[src/rtl/or_reduce_pipe.sv]
// Pipelined OR/AND/XOR/NOR reduction built from registered 4-input nodes.
// Each result also updates a sticky hit flag and a saturating hit counter.
module or_reduce_pipe #(
  parameter int WIDTH = 16,
  parameter int CNT_W = 8
) (
  input  logic             clk,
  input  logic             resetl,
  input  logic             in_valid,
  input  logic [WIDTH-1:0] in_data,
  input  logic [1:0]       mode,
  input  logic             acc_clr,
  output logic             out_valid,
  output logic             q,
  output logic             sticky,
  output logic [CNT_W-1:0] count
);

  localparam logic [1:0] MODE_OR  = 2'b00;
  localparam logic [1:0] MODE_AND = 2'b01;
  localparam logic [1:0] MODE_XOR = 2'b10;
  localparam logic [1:0] MODE_NOR = 2'b11;

  localparam logic [CNT_W-1:0] CNT_ONE = {{(CNT_W-1){1'b0}}, 1'b1};
  localparam logic [CNT_W-1:0] CNT_MAX = '1;

  function automatic int calc_levels(input int w);
    int lv;
    int cap;
    lv  = 1;
    cap = 4;
    while (cap < w) begin
      cap = cap * 4;
      lv  = lv + 1;
    end
    return lv;
  endfunction

  // Number of signals present after 'lvl' rounds of 4:1 reduction.
  function automatic int level_width(input int lvl);
    int n;
    n = WIDTH;
    for (int i = 0; i < lvl; i++) n = (n + 3) / 4;
    return n;
  endfunction

  // NOR travels through the tree as OR; it is inverted only at the last level.
  function automatic logic node_reduce(input logic [3:0] x, input logic [1:0] m);
    case (m)
      MODE_AND: return &x;
      MODE_XOR: return ^x;
      default:  return |x;
    endcase
  endfunction

  localparam int LEVELS = calc_levels(WIDTH);

  for (genvar lvl = 0; lvl < LEVELS; lvl++) begin : g_lvl
    localparam int N_IN  = level_width(lvl);
    localparam int N_OUT = level_width(lvl + 1);

    logic [N_IN-1:0]    din;
    logic [1:0]         mode_in;
    logic               valid_in;
    logic [4*N_OUT-1:0] padded;
    logic [N_OUT-1:0]   node_out;
    logic [N_OUT-1:0]   data_r;
    logic               valid_r;

    if (lvl == 0) begin : g_src
      assign din      = in_data;
      assign mode_in  = mode;
      assign valid_in = in_valid;
    end else begin : g_chain
      assign din      = g_lvl[lvl-1].data_r;
      assign mode_in  = g_lvl[lvl-1].g_inner.mode_r;
      assign valid_in = g_lvl[lvl-1].valid_r;
    end

    // NOTE: every always_comb output gets a full default first, so no path can infer a latch.
    always_comb begin
      padded           = {(4*N_OUT){mode_in == MODE_AND}};
      padded[N_IN-1:0] = din;
    end

    for (genvar n = 0; n < N_OUT; n++) begin : g_node
      assign node_out[n] = node_reduce(padded[4*n +: 4], mode_in);
    end

    // NOTE: sequential state uses non-blocking assignment so all stages advance together.
    always_ff @(posedge clk or negedge resetl) begin
      if (!resetl) valid_r <= 1'b0;
      else         valid_r <= valid_in;
    end

    if (lvl == LEVELS - 1) begin : g_last
      always_ff @(posedge clk or negedge resetl) begin
        if (!resetl)       data_r <= '0;
        else if (valid_in) data_r <= (mode_in == MODE_NOR) ? ~node_out : node_out;
      end
    end else begin : g_inner
      logic [1:0] mode_r;

      // NOTE: intermediate data/mode carry no reset; the reset valid bit qualifies them.
      always_ff @(posedge clk) begin
        if (valid_in) begin
          data_r <= node_out;
          mode_r <= mode_in;
        end
      end
    end
  end

  assign out_valid = g_lvl[LEVELS-1].valid_r;
  assign q         = g_lvl[LEVELS-1].data_r[0];

  logic hit;
  assign hit = out_valid & q;

  // A hit coincident with a clear opens the new epoch rather than being lost.
  always_ff @(posedge clk or negedge resetl) begin
    if (!resetl) begin
      sticky <= 1'b0;
      count  <= '0;
    end else if (acc_clr) begin
      sticky <= hit;
      count  <= hit ? CNT_ONE : '0;
    end else if (hit) begin
      sticky <= 1'b1;
      if (count != CNT_MAX) count <= count + CNT_ONE;
    end
  end

endmodule
[config.mk]
export PLATFORM = ihp-sg13g2
export DESIGN_NAME = or_reduce_pipe
export DESIGN_NICKNAME = d
export VERILOG_FILES = /design/src/rtl/or_reduce_pipe.sv
export SDC_FILE = /design/constraint.sdc
export NUM_CORES = 1
export LEC_CHECK = 0
export BUFFER_PORTS_ARGS = -buffer_cell sg13g2_buf_4
export CAP_MARGIN = 25
export CORE_AREA = 20 20 83 86
export CTS_BUF_LIST = sg13g2_buf_8
export CTS_CLUSTER_DIAMETER = 50
export DETAILED_ROUTE_END_ITERATION = 12
export DIE_AREA = 0 0 103 106
export PLACE_DENSITY = 0.82
export SYNTH_ARGS = -nofsm -noshare
export SYNTH_HDL_FRONTEND = slang
export SYNTH_SLANG_ARGS = --single-unit
export TNS_END_PERCENT = 5
[constraint.sdc]
create_clock -name clk -period 2.1 [get_ports clk]
set_input_delay 0.315 -clock clk [delete_from_list [all_inputs] [get_ports clk]]
set_output_delay 0.315 -clock clk [all_outputs]
set_load 0.01 [all_outputs]
[ihp-sg13g2_excerpts/config.mk]
# Some lines of ihp-sg13g2/config.mk
# A value set with ?= is a default, which the design's own settings replace.
export DONT_USE_CELLS += \
sg13g2_lgcp_1 \
sg13g2_sighold \
sg13g2_slgcp_1 \
sg13g2_dfrbp_2
export MIN_ROUTING_LAYER    ?= Metal2
export MAX_ROUTING_LAYER    ?= Metal5
[ihp-sg13g2_excerpts/tech.lef]
# Some lines of ihp-sg13g2/lef/sg13g2_tech.lef
LAYER Metal1
  TYPE ROUTING ;
  DIRECTION HORIZONTAL ;
  PITCH 0.42 ;
  WIDTH 0.16 ;
END Metal1
LAYER Metal2
  TYPE ROUTING ;
  DIRECTION VERTICAL ;
  PITCH 0.48 ;
  WIDTH 0.20 ;
END Metal2
LAYER Metal3
  TYPE ROUTING ;
  DIRECTION HORIZONTAL ;
  PITCH 0.42 ;
  WIDTH 0.20 ;
END Metal3
LAYER Metal4
  TYPE ROUTING ;
  DIRECTION VERTICAL ;
  PITCH 0.48 ;
  WIDTH 0.20 ;
END Metal4
LAYER Metal5
  TYPE ROUTING ;
  DIRECTION HORIZONTAL ;
  PITCH 0.42 ;
  WIDTH 0.20 ;
END Metal5
# Some lines of ihp-sg13g2/lef/sg13g2_stdcell.lef
SITE CoreSite
  CLASS CORE ;
  SIZE 0.48 BY 3.78 ;
END CoreSite
[ihp-sg13g2_excerpts/setRC.tcl]
# Some lines of ihp-sg13g2/setRC.tcl
# kohm/um and pF/um, for estimates until the routed wires are extracted.
set_layer_rc -layer Metal2 -resistance 2.53519E-03 -capacitance 1.69121E-04
set_layer_rc -layer Metal3 -resistance 1.54329E-03 -capacitance 1.82832E-04
set_layer_rc -layer Metal4 -resistance 6.31424E-04 -capacitance 1.66454E-04
set_layer_rc -layer Metal5 -resistance 6.84051E-04 -capacitance 8.57431E-05
set_wire_rc -signal -resistance 2.07259E-03 -capacitance 1.73072E-04
set_wire_rc -clock -resistance 2.48603E-03 -capacitance 1.44812E-04
[ihp-sg13g2_excerpts/cells.lib]
/* An excerpt, not the whole library; the values are those that the flow read. Cells: for some kinds
   of gate, the type with the most instances after synthesis of the first run. Some cells of the
   worst setup path after layout of the first run are included. Some of that path's arcs have their
   delay table, with only the index points near the path's slews and loads. Where several tables fit
   an arc's edges, the slowest sets its delay; tables that set no delay on this path are left out.
   Everything else is left out. */
/* ihp-sg13g2/lib/sg13g2_stdcell_typ_1p20V_25C.lib */
library (sg13g2_stdcell_typ_1p20V_25C) {
  delay_model : table_lookup;
  capacitive_load_unit (1,pf);
  leakage_power_unit : "1pW";
  time_unit : "1ns";
  voltage_unit : "1V";
  input_threshold_pct_fall : 50;
  input_threshold_pct_rise : 50;
  nom_temperature : 25;
  nom_voltage : 1.2;
  output_threshold_pct_fall : 50;
  output_threshold_pct_rise : 50;
  slew_lower_threshold_pct_fall : 20;
  slew_lower_threshold_pct_rise : 20;
  slew_upper_threshold_pct_fall : 80;
  slew_upper_threshold_pct_rise : 80;
  operating_conditions (sg13g2_stdcell_typ_1p20V_25C) {
    process : 1;
    temperature : 25;
    voltage : 1.2;
  }
  lu_table_template (TIMING_DELAY_7x7ds1) {
    variable_1 : input_net_transition;
    variable_2 : total_output_net_capacitance;
  }
  cell (sg13g2_dfrbpq_1) {
    area : 48.9888;
    cell_leakage_power : 510.516;
    pin (Q) {
      direction : "output";
      function : "IQ";
      timing () {
        related_pin : "CLK";
        timing_sense : non_unate;
        timing_type : rising_edge;
        cell_rise (TIMING_DELAY_7x7ds1) {
          index_1 ("0.0186, 0.0966, 0.174");
          index_2 ("0.001, 0.0234, 0.039, 0.0648");
          values ( \
            "0.156312, 0.221556, 0.264872, 0.336742", \
            "0.193883, 0.259702, 0.303134, 0.374646", \
            "0.219552, 0.28525, 0.328671, 0.400172" \
          );
        }
      }
    }
    pin (CLK) {
      direction : "input";
      capacitance : 0.00276968;
      rise_capacitance : 0.00296935;
      fall_capacitance : 0.00253673;
    }
    pin (D) {
      direction : "input";
      capacitance : 0.00141962;
      rise_capacitance : 0.00140953;
      fall_capacitance : 0.00142972;
    }
    pin (RESET_B) {
      direction : "input";
      capacitance : 0.00508666;
      rise_capacitance : 0.00509659;
      fall_capacitance : 0.00507838;
    }
    ff (IQ,IQN) {
      clear : "RESET_B'";
      clocked_on : "CLK";
      next_state : "D";
    }
  }
  cell (sg13g2_nand3_1) {
    area : 9.072;
    cell_leakage_power : 87.1848;
    pin (Y) {
      direction : "output";
      function : "!(A*B*C)";
    }
    pin (A) {
      direction : "input";
      capacitance : 0.00287977;
      rise_capacitance : 0.00291574;
      fall_capacitance : 0.0028438;
    }
    pin (B) {
      direction : "input";
      capacitance : 0.00300949;
      rise_capacitance : 0.00311491;
      fall_capacitance : 0.00290407;
    }
    pin (C) {
      direction : "input";
      capacitance : 0.00297917;
      rise_capacitance : 0.00310025;
      fall_capacitance : 0.00285809;
    }
  }
  cell (sg13g2_nand4_1) {
    area : 10.8864;
    pin (Y) {
      direction : "output";
      function : "!(A*B*C*D)";
      timing () {
        related_pin : "C";
        timing_sense : negative_unate;
        timing_type : combinational;
        cell_fall (TIMING_DELAY_7x7ds1) {
          index_1 ("0.0966, 0.174, 0.3294");
          index_2 ("0.001, 0.0234");
          values ( \
            "0.10484, 0.287102", \
            "0.122763, 0.31317", \
            "0.149237, 0.359991" \
          );
        }
      }
    }
    pin (A) {
      direction : "input";
      capacitance : 0.00287103;
      rise_capacitance : 0.00290247;
      fall_capacitance : 0.00283958;
    }
    pin (B) {
      direction : "input";
      capacitance : 0.00301034;
      rise_capacitance : 0.00310698;
      fall_capacitance : 0.00291369;
    }
    pin (C) {
      direction : "input";
      capacitance : 0.00302907;
      rise_capacitance : 0.00313842;
      fall_capacitance : 0.00291972;
    }
    pin (D) {
      direction : "input";
      capacitance : 0.00299934;
      rise_capacitance : 0.00312127;
      fall_capacitance : 0.00287742;
    }
  }
  cell (sg13g2_nor2_1) {
    area : 7.2576;
    cell_leakage_power : 82.9235;
    pin (Y) {
      direction : "output";
      function : "!(A+B)";
      timing () {
        related_pin : "B";
        timing_sense : negative_unate;
        timing_type : combinational;
        cell_fall (TIMING_DELAY_7x7ds1) {
          index_1 ("0.0186, 0.0966");
          index_2 ("0.001, 0.0234");
          values ( \
            "0.0219387, 0.0737406", \
            "0.0431965, 0.119781" \
          );
        }
      }
    }
    pin (A) {
      direction : "input";
      capacitance : 0.00304068;
      rise_capacitance : 0.00301218;
      fall_capacitance : 0.00306918;
    }
    pin (B) {
      direction : "input";
      capacitance : 0.00291906;
      rise_capacitance : 0.00299277;
      fall_capacitance : 0.00284534;
    }
  }
  cell (sg13g2_o21ai_1) {
    area : 9.072;
    pin (Y) {
      direction : "output";
      function : "!((A1+A2)*B1)";
      timing () {
        related_pin : "A1";
        timing_sense : negative_unate;
        timing_type : combinational;
        cell_rise (TIMING_DELAY_7x7ds1) {
          index_1 ("0.174, 0.3294, 0.6408");
          index_2 ("0.001, 0.0234");
          values ( \
            "0.113884, 0.283765", \
            "0.14018, 0.334521", \
            "0.177062, 0.419033" \
          );
        }
      }
    }
    pin (A1) {
      direction : "input";
      capacitance : 0.00337155;
      rise_capacitance : 0.00346418;
      fall_capacitance : 0.00327892;
    }
    pin (A2) {
      direction : "input";
      capacitance : 0.0033406;
      rise_capacitance : 0.00352754;
      fall_capacitance : 0.00315366;
    }
    pin (B1) {
      direction : "input";
      capacitance : 0.00320963;
      rise_capacitance : 0.00329962;
      fall_capacitance : 0.00311964;
    }
  }
  cell (sg13g2_xor2_1) {
    area : 14.5152;
    pin (X) {
      direction : "output";
      function : "(A^B)";
      timing () {
        related_pin : "B";
        timing_sense : positive_unate;
        timing_type : combinational;
        when : "!A";
        cell_rise (TIMING_DELAY_7x7ds1) {
          index_1 ("0.0186, 0.0966, 0.174, 0.3294");
          index_2 ("0.001, 0.0234");
          values ( \
            "0.0748588, 0.203347", \
            "0.106176, 0.236836", \
            "0.127468, 0.258204", \
            "0.158904, 0.289961" \
          );
        }
      }
    }
    pin (A) {
      direction : "input";
      capacitance : 0.00574527;
      rise_capacitance : 0.00581365;
      fall_capacitance : 0.00567688;
    }
    pin (B) {
      direction : "input";
      capacitance : 0.00513561;
      rise_capacitance : 0.00521677;
      fall_capacitance : 0.00505445;
    }
  }
}
## Use of the excerpt's cells after synthesis of the first run

Cells by type:

| cell type | number | area (sq um) |
|---|---|---|
| dfrbpq_1 | 18 | 881.8 |
| nor2_1 | 14 | 101.6 |
| nand3_1 | 11 | 99.8 |
| nand4_1 | 9 | 98.0 |
| o21ai_1 | 8 | 72.6 |
| xor2_1 | 3 | 43.5 |
| other types (18) | 70 | 738.5 |
| total | 133 | 2035.8 |

## Worst setup path after layout of the first run, arc by arc

With extracted wires. A load is pins plus wire; the timer also models wire resistance, so a delay can differ from the table's value at that load.

- Path kind: register to register
- Launch clock arrival: 0.1365 ns

Arc by arc:

| cell type | timing arc | edges | wire delay to the input (ns) | slew at the input (ns) | fanout | load (pF) | arc delay (ns) |
|---|---|---|---|---|---|---|---|
| dfrbpq_1 | CLK to Q | rise to rise | 0.0000 | 0.0236 | 6 | 0.0242 | 0.2261 |
| nand4_1 | C to Y | rise to fall | 0.0002 | 0.1041 | 4 | 0.0176 | 0.2421 |
| o21ai_1 | A1 to Y | fall to rise | 0.0002 | 0.2242 | 2 | 0.0096 | 0.1903 |
| xor2_1 | B to X | rise to rise | 0.0001 | 0.1421 | 1 | 0.0046 | 0.1397 |
| nor2_1 | B to Y | rise to fall | 0.0000 | 0.0693 | 1 | 0.0035 | 0.0433 |

- Arrival: 0.9784 ns
- Data required time: 2.1170 ns
- Slack: 1.1386 ns

==> results.md, run 1 <==
* Metal4 WL post-DR at 83 um
* Final period util at 45.8%
* # hold bufs at CTS at 0
* Nets at 200
* Port Buffer Count at 32
* Slowest CP cell: nand4_1
* Via density at 6.15
* Prevailing post-synth register cell: dfrbpq_1
* ANT cells at 0
* Hold Slack at 0.218 ns
* Die Span X at 103 um
* Slew Limit Fails at 0
* Fraction of layout cells with a size suffix above 1 at 22.5%
* Metal3 Wirelength at 1630 um
* Max IR drop VDD at 2970 uV
* Core Region at 3770 um^2
* Row count at 16
* Critical path endpoint category: register
* Layout area overhead at 31.3%
* Startpoint Class: register
* Seq cells post-synth at 18
* Detailed-route DRC error count at 0
* Fin. Hold Viols at 0
* Final Instance Area at 2670 um^2
* Max-fanout violation count at 0
* CTS Buf Count at 5
* Pleak at 0.0870 uW
* Reg-to-Reg Start: count[6]
* Cells on worst reg2reg path at 4
* P_sw at 163 uW
* Clk root buf: buf_8
* Area after DPL at 2540 um^2
* Drt total wl at 3870 um
* R2R setup slack at 1.14 ns
* Critical-path maximum fanout at 6
* Clk slew on worst S/H paths at 0.02 ns
* Drt first pass iters at 4
* Vias at 1094
* Sw Ratio at 18.0%
* Post-CTS sizing at 0
* Hold Path End: out_valid
* Clk network pwr share at 29.4%
* CTS tree: done
* Area of the multi-input gates at 1120 um^2
* Postcts setup bufs at 0
* DRT iter0 DRCs at 51
* WHS Path Cells at 0
* RSZ-0062 raised after global routing: no
* Filler cells at 184
* Final core utilization at 70.8%
* H-tree lvl count at 2
* Pwr per Cell Area at 339 nW/um^2
* Final setup vio count at 0
* Reg area at 882 um^2
* First-pass GRT wire length at 6270 um
* Reg-to-Reg End: count[2]
* Slowest stage delay, CP at 0.24 ns
* Initial antenna violation count at 0
* Register area share after synthesis at 43.3%
* Post-synth top area cell: dfrbpq_1
* Critical-path cell list: nand4_1 -> o21ai_1 -> xor2_1 -> nor2_1
* Top-count cell post-synth: dfrbpq_1
* # clock sinks at 18
* Tap cells at 0
* Die Ht at 106 um
* Routed WL per cell at 21.7 um
* Setup Skew at 0.00113 ns
* Top post-synthesis cells by area: dfrbpq_1 43%, xnor2_1 6.4%, nor2_1 5.0%
* Grt ovf at 0
* Clock Tree Buf Depth at 2
* Placer Congestion at 0.531
* Post-route setup TNS at 0 ns
* Bufs and invs on worst path at 0
* Worst Tran Pin Value at 0.224 ns
* Post-detail-place hpwl at 3190 um
* Pint at 742 uW
* Die area at 10900 um^2
* Total track usage at 5.24%
* Cell variety after synth at 24
* CP top delay family: simple AND/OR/NAND/NOR gates
* Post-synth top area share at 43.3%
* Combinational Power Share at 13.6%
* Synthesized area at 2040 um^2
* Post-layout minimum cycle time at 0.961 ns
* Status: complete, no violations
* Worst EP arrival at 0.98 ns
* WS Path Type: reg2reg
* Largest net degree at the start of global routing at 9
* I/O pin count at 33
* Hold Path Class: reg2reg
* List of most frequent post-synthesis cells: 18 x dfrbpq_1, 14 x nor2_1, 11 x nand2_1, 11 x nand3_1
* Worst-Skew Late Latency at 0.14 ns
* Maximum clock rate at 1.04 GHz
* Flop pwr share at 57.0%
* Syn. warnings at 1
* Vias in the first global route at 1053
* Max Cap Viol at 0
* Hold Startpoint: g_lvl[0].valid_r
* ANT nets after route at 0
* Starting Density at 53.9%
* Synth Instances at 133
* Critical Path RT at 2.12 ns
* Pwr Total at 905 uW
* Syn_area_per_cell at 15.3 um^2
* Slew Limit Headroom at 91.1%
* Metal2 WL at 2160 um
## per-stage QoR
step | worst slack [ns] | instances
2_1_floorplan | 1.24 | 138
3_3_place_gp | 1.14 | 171
3_5_place_dp | 1.04 | 171
4_1_cts | 1.14 | 178
5_1_grt | 1.06 | 178
6_report | 1.14 | 178
## sequential cells by signal (all words and copies together) (netlist names)
signal,count
out_valid,1
g_lvl.g_inner.mode_r,2
g_lvl.valid_r,1
count,8
g_lvl.data_r,4
sticky,1
q,1
## layer usage
| metal | GRT usage, % | part of all wire (%) | up-vias |
|---|---|---|---|
| Metal1 | - | - | 582 |
| Metal5 | 0 | 0 | - |
| Metal4 | 0 | 2.1 | 0 |
| Metal3 | 7.47 | 42 | 20 |
| Metal2 | 14.6 | 56 | 492 |
## cell usage in the layout (no fill, tap or decap), types with 3 or more instances in the layout
cell and instances:
buf_4 32, dfrbpq_1 18, nor2_1 14, nand2_1 11, nand3_1 11, nor3_1 9, nand4_1 9, xnor2_1 9
o21ai_1 8, a21oi_1 7, nor2b_1 6, tiehi 6, inv_1 5, buf_8 5, nor4_1 4, mux2_1 3
and2_1 3, xor2_1 3, or4_1 3
## worst max path at each step
stage | start | to | cells past startpoint
5_1_grt | count[6] | count[2] | 4
3_3_place_gp | in_data[13] | g_lvl[0].data_r[3] | 5
4_1_cts | q | count[5] | 4
2_1_floorplan | mode[0] | g_lvl[0].data_r[0] | 4
3_5_place_dp | in_data[13] | g_lvl[0].data_r[3] | 5
6_report | count[6] | count[2] | 4
## power groups by stage
stage,logic [uW],clock network (uW),registers (uW)
detailed placement,123,0,519
CTS,123,271,516
global route,134,286,520
global placement,118,0,518
finish,123,266,516
floorplan,58.4,0,517
## logic make-up (layout without fill, tap and decap cells)
group	after synthesis	count (layout)	synth area share, %
flops	18	18	43.3
compound gates	17	17	8.11
mux	3	3	2.67
simple gates	78	78	35.8
other cells	1	6	0.357
buf+inv	4	44	1.16
xor+xnor	12	12	8.56
## cell type report
cell class | instances | area share [%]
tie cells | 6 | 1.63
multi-input cells | 110 | 42.0
clock inverters | 2 | 0.407
clock buffers | 5 | 4.41
flip-flops and latches | 18 | 33.0
repair buffers | 34 | 17.9
inverters | 3 | 0.611
No activity file was read; power rests on OpenSTA's default activity.
==> run 2, diff against run 1 <==
==> constraint.sdc (replaced) <==
create_clock -name clk -period 1 [get_ports clk]
set_input_delay 0.15 -clock clk [delete_from_list [all_inputs] [get_ports clk]]
set_output_delay 0.15 -clock clk [all_outputs]
set_load 0.01 [all_outputs]
==> results.md, run 2 (synthesis results as in run 1) <==
* Status: complete, no violations (unchanged)
* Pwr per Cell Area at 704 nW/um^2 (was 339 nW/um^2)
* Area after DPL at 2570 um^2 (was 2540 um^2)
* Hold Path Class: in2reg (was reg2reg)
* Fin. Hold Viols at 0 (unchanged)
* ANT cells at 0 (unchanged)
* Starting Density at 53.9% (unchanged)
* Max Cap Viol at 0 (unchanged)
* Final setup vio count at 0 (unchanged)
* Core Region at 3770 um^2 (unchanged)
* Largest registers: count x8, g_lvl.data_r x4, g_lvl.g_inner.mode_r x2 (unchanged)
* Clock Tree Buf Depth at 2 (unchanged)
* Critical path endpoint category: register (unchanged)
* Placer Congestion at 0.536 (was 0.531)
* Worst EP arrival at 0.96 ns (was 0.98 ns)
* CTS tree: done (unchanged)
* CTS Buf Count at 5 (unchanged)
* Slowest CP cell: dfrbpq_1 (was nand4_1)
* Final period util at 94.2% (was 45.8%)
* H-tree lvl count at 2 (unchanged)
* DRT iter0 DRCs at 73 (was 51)
* Pwr Total at 1910 uW (was 905 uW)
* Reg area at 882 um^2 (unchanged)
* Most frequent cells in the layout: 32 x buf_4, 18 x dfrbpq_1, 14 x nor2_1 (unchanged)
* Clk slew on worst S/H paths at 0.02 ns (about the same)
* I/O pin count at 33 (unchanged)
* Filler cells at 187 (was 184)
* Final Instance Area at 2710 um^2 (was 2670 um^2)
* Vias in the first global route at 1084 (was 1053)
* Drt total wl at 4040 um (was 3870 um)
* Die area at 10900 um^2 (unchanged)
* Tap cells at 0 (unchanged)
* Maximum clock rate at 1.06 GHz (was 1.04 GHz)
* Clk root buf: buf_8 (unchanged)
* Most common cell after layout, fill and taps aside: buf_4 (unchanged)
* Critical-path cell list: nand4_1 -> o21ai_1 -> xor2_1 -> nor2_1 (unchanged)
* # clock sinks at 18 (unchanged)
* Initial antenna violation count at 0 (unchanged)
* Area of the multi-input gates at 1130 um^2 (was 1120 um^2)
* Largest net degree at the start of global routing at 9 (unchanged)
* Worst-Skew Late Latency at 0.14 ns (about the same)
* Port Buffer Count at 32 (unchanged)
* Nets at 205 (was 200)
* WHS Path Cells at 1 (was 0)
* First-pass GRT wire length at 6580 um (was 6270 um)
* Max IR drop VDD at 8440 uV (was 2970 uV)
* Slowest stage delay, CP at 0.22 ns (was 0.24 ns)
* Drt first pass iters at 4 (unchanged)
* Slew Limit Headroom at 91.3% (was 91.1%)
* Routed WL per cell at 22.1 um (was 21.7 um)
* # hold bufs at CTS at 0 (unchanged)
* Detailed-route DRC error count at 0 (unchanged)
* Startpoint Class: register (unchanged)
* Slew Limit Fails at 0 (unchanged)
* Critical-path maximum fanout at 5 (was 6)
* Reg with most FFs: count (unchanged)
* Die Ht at 106 um (unchanged)
* RSZ-0062 raised after global routing: yes (was no)
* Max FFs per register at 8 (unchanged)
* Grt ovf at 0 (unchanged)
* Die Span X at 103 um (unchanged)
* Row count at 16 (unchanged)
* Worst Tran Pin Value at 0.218 ns (was 0.224 ns)
* Via density at 6.14 (was 6.15)
* Fraction of layout cells with a size suffix above 1 at 23.0% (was 22.5%)
* Post-detail-place hpwl at 3270 um (was 3190 um)
* Setup Skew at 0.00238 ns (was 0.00113 ns)
* Pleak at 0.0845 uW (was 0.0870 uW)
* Vias at 1123 (was 1094)
* Post-layout minimum cycle time at 0.942 ns (was 0.961 ns)
* WS Path Type: reg2reg (unchanged)
* ANT nets after route at 0 (unchanged)
* Final core utilization at 71.9% (was 70.8%)
* Cells on worst reg2reg path at 4 (unchanged)
* Total track usage at 5.43% (was 5.24%)
* Max-fanout violation count at 0 (unchanged)
* Layout area overhead at 33.3% (was 31.3%)
* Critical Path RT at 1.02 ns (was 2.12 ns)
[run 2: report_power, final]
part | switching (uW) | total (uW) | internal [uW]
logic | 126 | 274 | 148
clock network | 187 | 560 | 373
registers | 35.8 | 1080 | 1040
[run 2: routing by layer]
metal   up-vias  GRT usage [%]  share of wire, %  wire, um
Metal1      592              -                 -         -
Metal2      508           14.8                57      2310
Metal3       23           7.97                41      1670
Metal4        0              0               1.8        72
Metal5        -              0                 0         0
[run 2: layout make-up]
cell class	instances	share of cell area, %
clock inverter	2	0.401
tie	6	1.60
multi-input combinational	110	41.5
clock buffer	5	4.34
timing repair buffer	39	19.1
sequential	18	32.5
inverter	3	0.602
[run 2: what timing repair did]
| action | CTS | global route |
|---|---|---|
| endpoints found under the hold margin | 0 | 0 |
| setup buffers | 0 | 2 |
| endpoints found under the setup margin | 0 | 2 |
| resized for setup | 0 | 1 |
[run 2: worst paths after layout]
| path | slack (ns) | start | end |
|---|---|---|---|
| max | 0.06 | count[4] | count[2] |
| min | 0.12 | in_valid | g_lvl[0].valid_r |
| max reg2reg | 0.06 | count[4] | count[2] |
| min reg2reg | 0.22 | g_lvl[0].valid_r | out_valid |
| max in group asynchronous | 0.59 | resetl | count[0] |
| min in group asynchronous | 0.21 | resetl | count[4] |
[run 2: worst max-delay path, delay by kind of cell (launching register included)]
| family | cells | cell delay, ns |
|---|---|---|
| AO/OA/AOI/OAI | 1 | 0.21 |
| XOR/XNOR | 1 | 0.15 |
| flip-flops | 1 | 0.22 |
| AND/OR/NAND/NOR | 2 | 0.26 |
[run 2: stage by stage]
step,std cells,setup TNS [ns],hold WS (ns),worst slack (ns)
after floorplan,138,0,0.182,0.146
after global placement,174,0,0.212,0.111
after detailed placement,174,0,0.212,0.0588
after CTS,181,0,0.112,0.0537
after global routing,183,-0.0387,0.111,-0.0225
final,183,0,0.116,0.0584
==> run 3, diff against run 2 <==
--- a/config.mk
+++ b/config.mk
@@ -5,6 +5,7 @@
 export SDC_FILE = /design/constraint.sdc
 export NUM_CORES = 1
 export LEC_CHECK = 0
+export ABC_AREA = 1
 export BUFFER_PORTS_ARGS = -buffer_cell sg13g2_buf_4
 export CAP_MARGIN = 25
 export CORE_AREA = 20 20 83 86
@@ -12,7 +13,7 @@
 export CTS_CLUSTER_DIAMETER = 50
 export DETAILED_ROUTE_END_ITERATION = 12
 export DIE_AREA = 0 0 103 106
-export PLACE_DENSITY = 0.82
+export PLACE_DENSITY = 0.83
 export SYNTH_ARGS = -nofsm -noshare
 export SYNTH_HDL_FRONTEND = slang
 export SYNTH_SLANG_ARGS = --single-unit
==> results.md, run 3 <==
* Area after DPL at 2610 um^2 (was 2570 um^2)
* Synthesized area at 2050 um^2 (was 2040 um^2)
* RSZ-0062 raised after global routing: yes (unchanged)
* Drt total wl at 4180 um (was 4040 um)
* Syn_area_per_cell at 12.8 um^2 (was 15.3 um^2)
* Tap cells at 0 (unchanged)
* Final std cells w/o fill at 218 (was 183)
* Syn. warnings at 1 (unchanged)
* # clock sinks at 18 (unchanged)
* Startpoint Class: register (unchanged)
* WS Path Type: reg2reg (unchanged)
* Slew Limit Headroom at 92.0% (was 91.3%)
* H-tree lvl count at 2 (unchanged)
* Slew Limit Fails at 0 (unchanged)
* Final period util at 104% (was 94.2%)
* Via density at 5.26 (was 6.14)
* Worst EP arrival at 1.07 ns (was 0.96 ns)
* Vias in the first global route at 1126 (was 1084)
* CTS Buf Count at 5 (unchanged)
* Starting Density at 54.4% (was 53.9%)
* Most frequent cells in the layout: 32 x nand2_1, 32 x buf_4, 24 x nor2_1 (was 32 x buf_4, 18 x dfrbpq_1, 14 x nor2_1)
* ANT cells at 0 (unchanged)
* Clk slew on worst S/H paths at 0.03 ns (was 0.02 ns)
* CTS tree: done (unchanged)
* Initial antenna violation count at 0 (unchanged)
* Final setup vio count at 7 (was 0)
* Nets at 240 (was 205)
* Slowest CP cell: nand4_1 (was dfrbpq_1)
* Worst Tran Pin Value at 0.201 ns (was 0.218 ns)
* Vias at 1147 (was 1123)
* Row count at 16 (unchanged)
* Top-count cell post-synth: nand2_1 (was dfrbpq_1)
* Register area share after synthesis at 42.9% (was 43.3%)
* Post-synth top area share at 42.9% (was 43.3%)
* Fin. Hold Viols at 0 (unchanged)
* Total track usage at 5.37% (was 5.43%)
* Critical-path cell list: nand3_1 -> nor3_2 -> nand4_1 -> nand2_2 -> nand2_2 -> nand2_1 -> nand2_1 (was nand4_1 -> o21ai_1 -> xor2_1 -> nor2_1)
* Dpl cells at 205 (was 174)
* Post-synth top area cell: dfrbpq_1 (unchanged)
* Layout area overhead at 36.9% (was 33.3%)
* Routed WL per cell at 19.2 um (was 22.1 um)
* Hold Path Class: in2reg (unchanged)
* Drt first pass iters at 4 (unchanged)
* Clk root buf: buf_8 (unchanged)
* Port Buffer Count at 32 (unchanged)
* Pleak at 0.0788 uW (was 0.0845 uW)
* Post-detail-place hpwl at 3230 um (was 3270 um)
* Max Cap Viol at 0 (unchanged)
* Largest registers: count x8, g_lvl.data_r x4, g_lvl.g_inner.mode_r x2 (unchanged)
* Pwr per Cell Area at 700 nW/um^2 (was 704 nW/um^2)
* Prevailing post-synth register cell: dfrbpq_1 (unchanged)
* Seq cells post-synth at 18 (unchanged)
* Critical path endpoint category: register (unchanged)
* First-pass GRT wire length at 6450 um (was 6580 um)
* Largest net degree at the start of global routing at 9 (unchanged)
* Worst setup margin at -0.0432 ns (was 0.0584 ns)
* Critical-path maximum fanout at 6 (was 5)
* Violated checks: setup timing
* Cell variety after synth at 21 (was 24)
* Detailed-route DRC error count at 0 (unchanged)
* Placer Congestion at 0.572 (was 0.536)
* Core Region at 3770 um^2 (unchanged)
* Die Span X at 103 um (unchanged)
* Grt ovf at 0 (unchanged)
* Critical Path RT at 1.02 ns (about the same)
* Reg with most FFs: count (unchanged)
* Maximum clock rate at 0.959 GHz (was 1.06 GHz)
* List of most frequent post-synthesis cells: 36 x nand2_1, 24 x nor2_1, 18 x dfrbpq_1 (was 18 x dfrbpq_1, 14 x nor2_1, 11 x nand2_1, 11 x nand3_1)
* I/O pin count at 33 (unchanged)
* Top post-synthesis cells by area: dfrbpq_1 43%, nand2_1 13%, nor2_1 8.5% (was dfrbpq_1 43%, xnor2_1 6.4%, nor2_1 5.0%)
* Max IR drop VDD at 5670 uV (was 8440 uV)
* Slowest stage delay, CP at 0.19 ns (was 0.22 ns)
* Status: finished, violations left (was complete, no violations)
* Max-fanout violation count at 0 (unchanged)
* Final Instance Area at 2810 um^2 (was 2710 um^2)
* Fraction of layout cells with a size suffix above 1 at 22.5% (was 23.0%)
* DRT iter0 DRCs at 80 (was 73)
* Die Ht at 106 um (unchanged)
* Clock Tree Buf Depth at 2 (unchanged)
* Worst-Skew Late Latency at 0.14 ns (about the same)
* Post-layout minimum cycle time at 1.04 ns (was 0.942 ns)
* Setup Skew at 0.00315 ns (was 0.00238 ns)
* ANT nets after route at 0 (unchanged)
* Max FFs per register at 8 (unchanged)
* Die area at 10900 um^2 (unchanged)
* Synth Instances at 160 (was 133)
* Hold Slack at 0.119 ns (was 0.116 ns)
==> run 3: path summary, 6_finish.rpt <==
path                                     to             start  slack (ns)  cells after the start
setup / recovery                   count[5]          count[0]       -0.04                      7
hold / removal             g_lvl[0].valid_r          in_valid        0.12                      1
setup reg to reg                   count[5]          count[0]       -0.04                      7
hold reg to reg                   out_valid  g_lvl[0].valid_r        0.21                      0
max in group asynchronous                 q            resetl        0.52                      2
min in group asynchronous          count[7]            resetl        0.21                      1
==> run 3: per-layer routing <==
layer	global-route usage, %	vias up	wire [um]
Metal1	-	639	-
Metal2	13.9	500	2320
Metal3	8.36	8	1800
Metal4	0	0	55
Metal5	0	-	0
==> run 3: through the flow <==
step / utilization [%] / power (uW) / setup TNS, ns / setup WS, ns
2_1_floorplan: - / 1240 / 0 / 0.0128
3_3_place_gp: 69.2 / 1380 / 0 / 0.0367
3_5_place_dp: 69.2 / 1390 / -0.153 / -0.0281
4_1_cts: 73.8 / 1970 / 0 / 0.00583
5_1_grt: 74.5 / 2050 / -0.984 / -0.144
6_report: 74.5 / 1970 / -0.265 / -0.0432
==> run 3: what timing repair did <==
item / in CTS / in global routing
resized for setup: 0 / 7
endpoints found under the hold margin: 0 / 0
endpoints found under the setup margin: 6 / 8
hold buffers: 0 / 0
setup buffers: 6 / 0
pin swaps: 1 / 2
==> run 3: cell type report <==
class                           count  area [um^2]
Multi-Input combinational cell    122         1080
Fill cell                         185          962
Sequential cell                    18          882
Timing Repair Buffer               47          577
Clock buffer                        5          118
Inverter                           18          102
Tie cell                            6         43.5
Clock inverter                      2         10.9
==> run 3: cell families (layout without fill, tap and decap cells) <==
| kind of cell | Yosys count | after routing | synth area share (%) |
|---|---|---|---|
| xor gates and xnor gates | 6 | 6 | 4.24 |
| other | 1 | 6 | 0.353 |
| buffers and inverters | 19 | 72 | 5.21 |
| AOI/OAI and AO/OA | 17 | 17 | 8.12 |
| and+or+nand+nor | 99 | 99 | 39.1 |
| DFF | 18 | 18 | 42.9 |
==> run 3: worst max-delay path, delay by kind of cell, from the launching register on <==
| family | cells | cell delay [ns] |
|---|---|---|
| flops | 1 | 0.18 |
| simple gates | 7 | 0.74 |
==> run 3: power breakdown <==
group,total [uW],internal [uW],switching (uW)
logic,327,165,161
registers,1070,1040,24.7
clock network,572,374,198
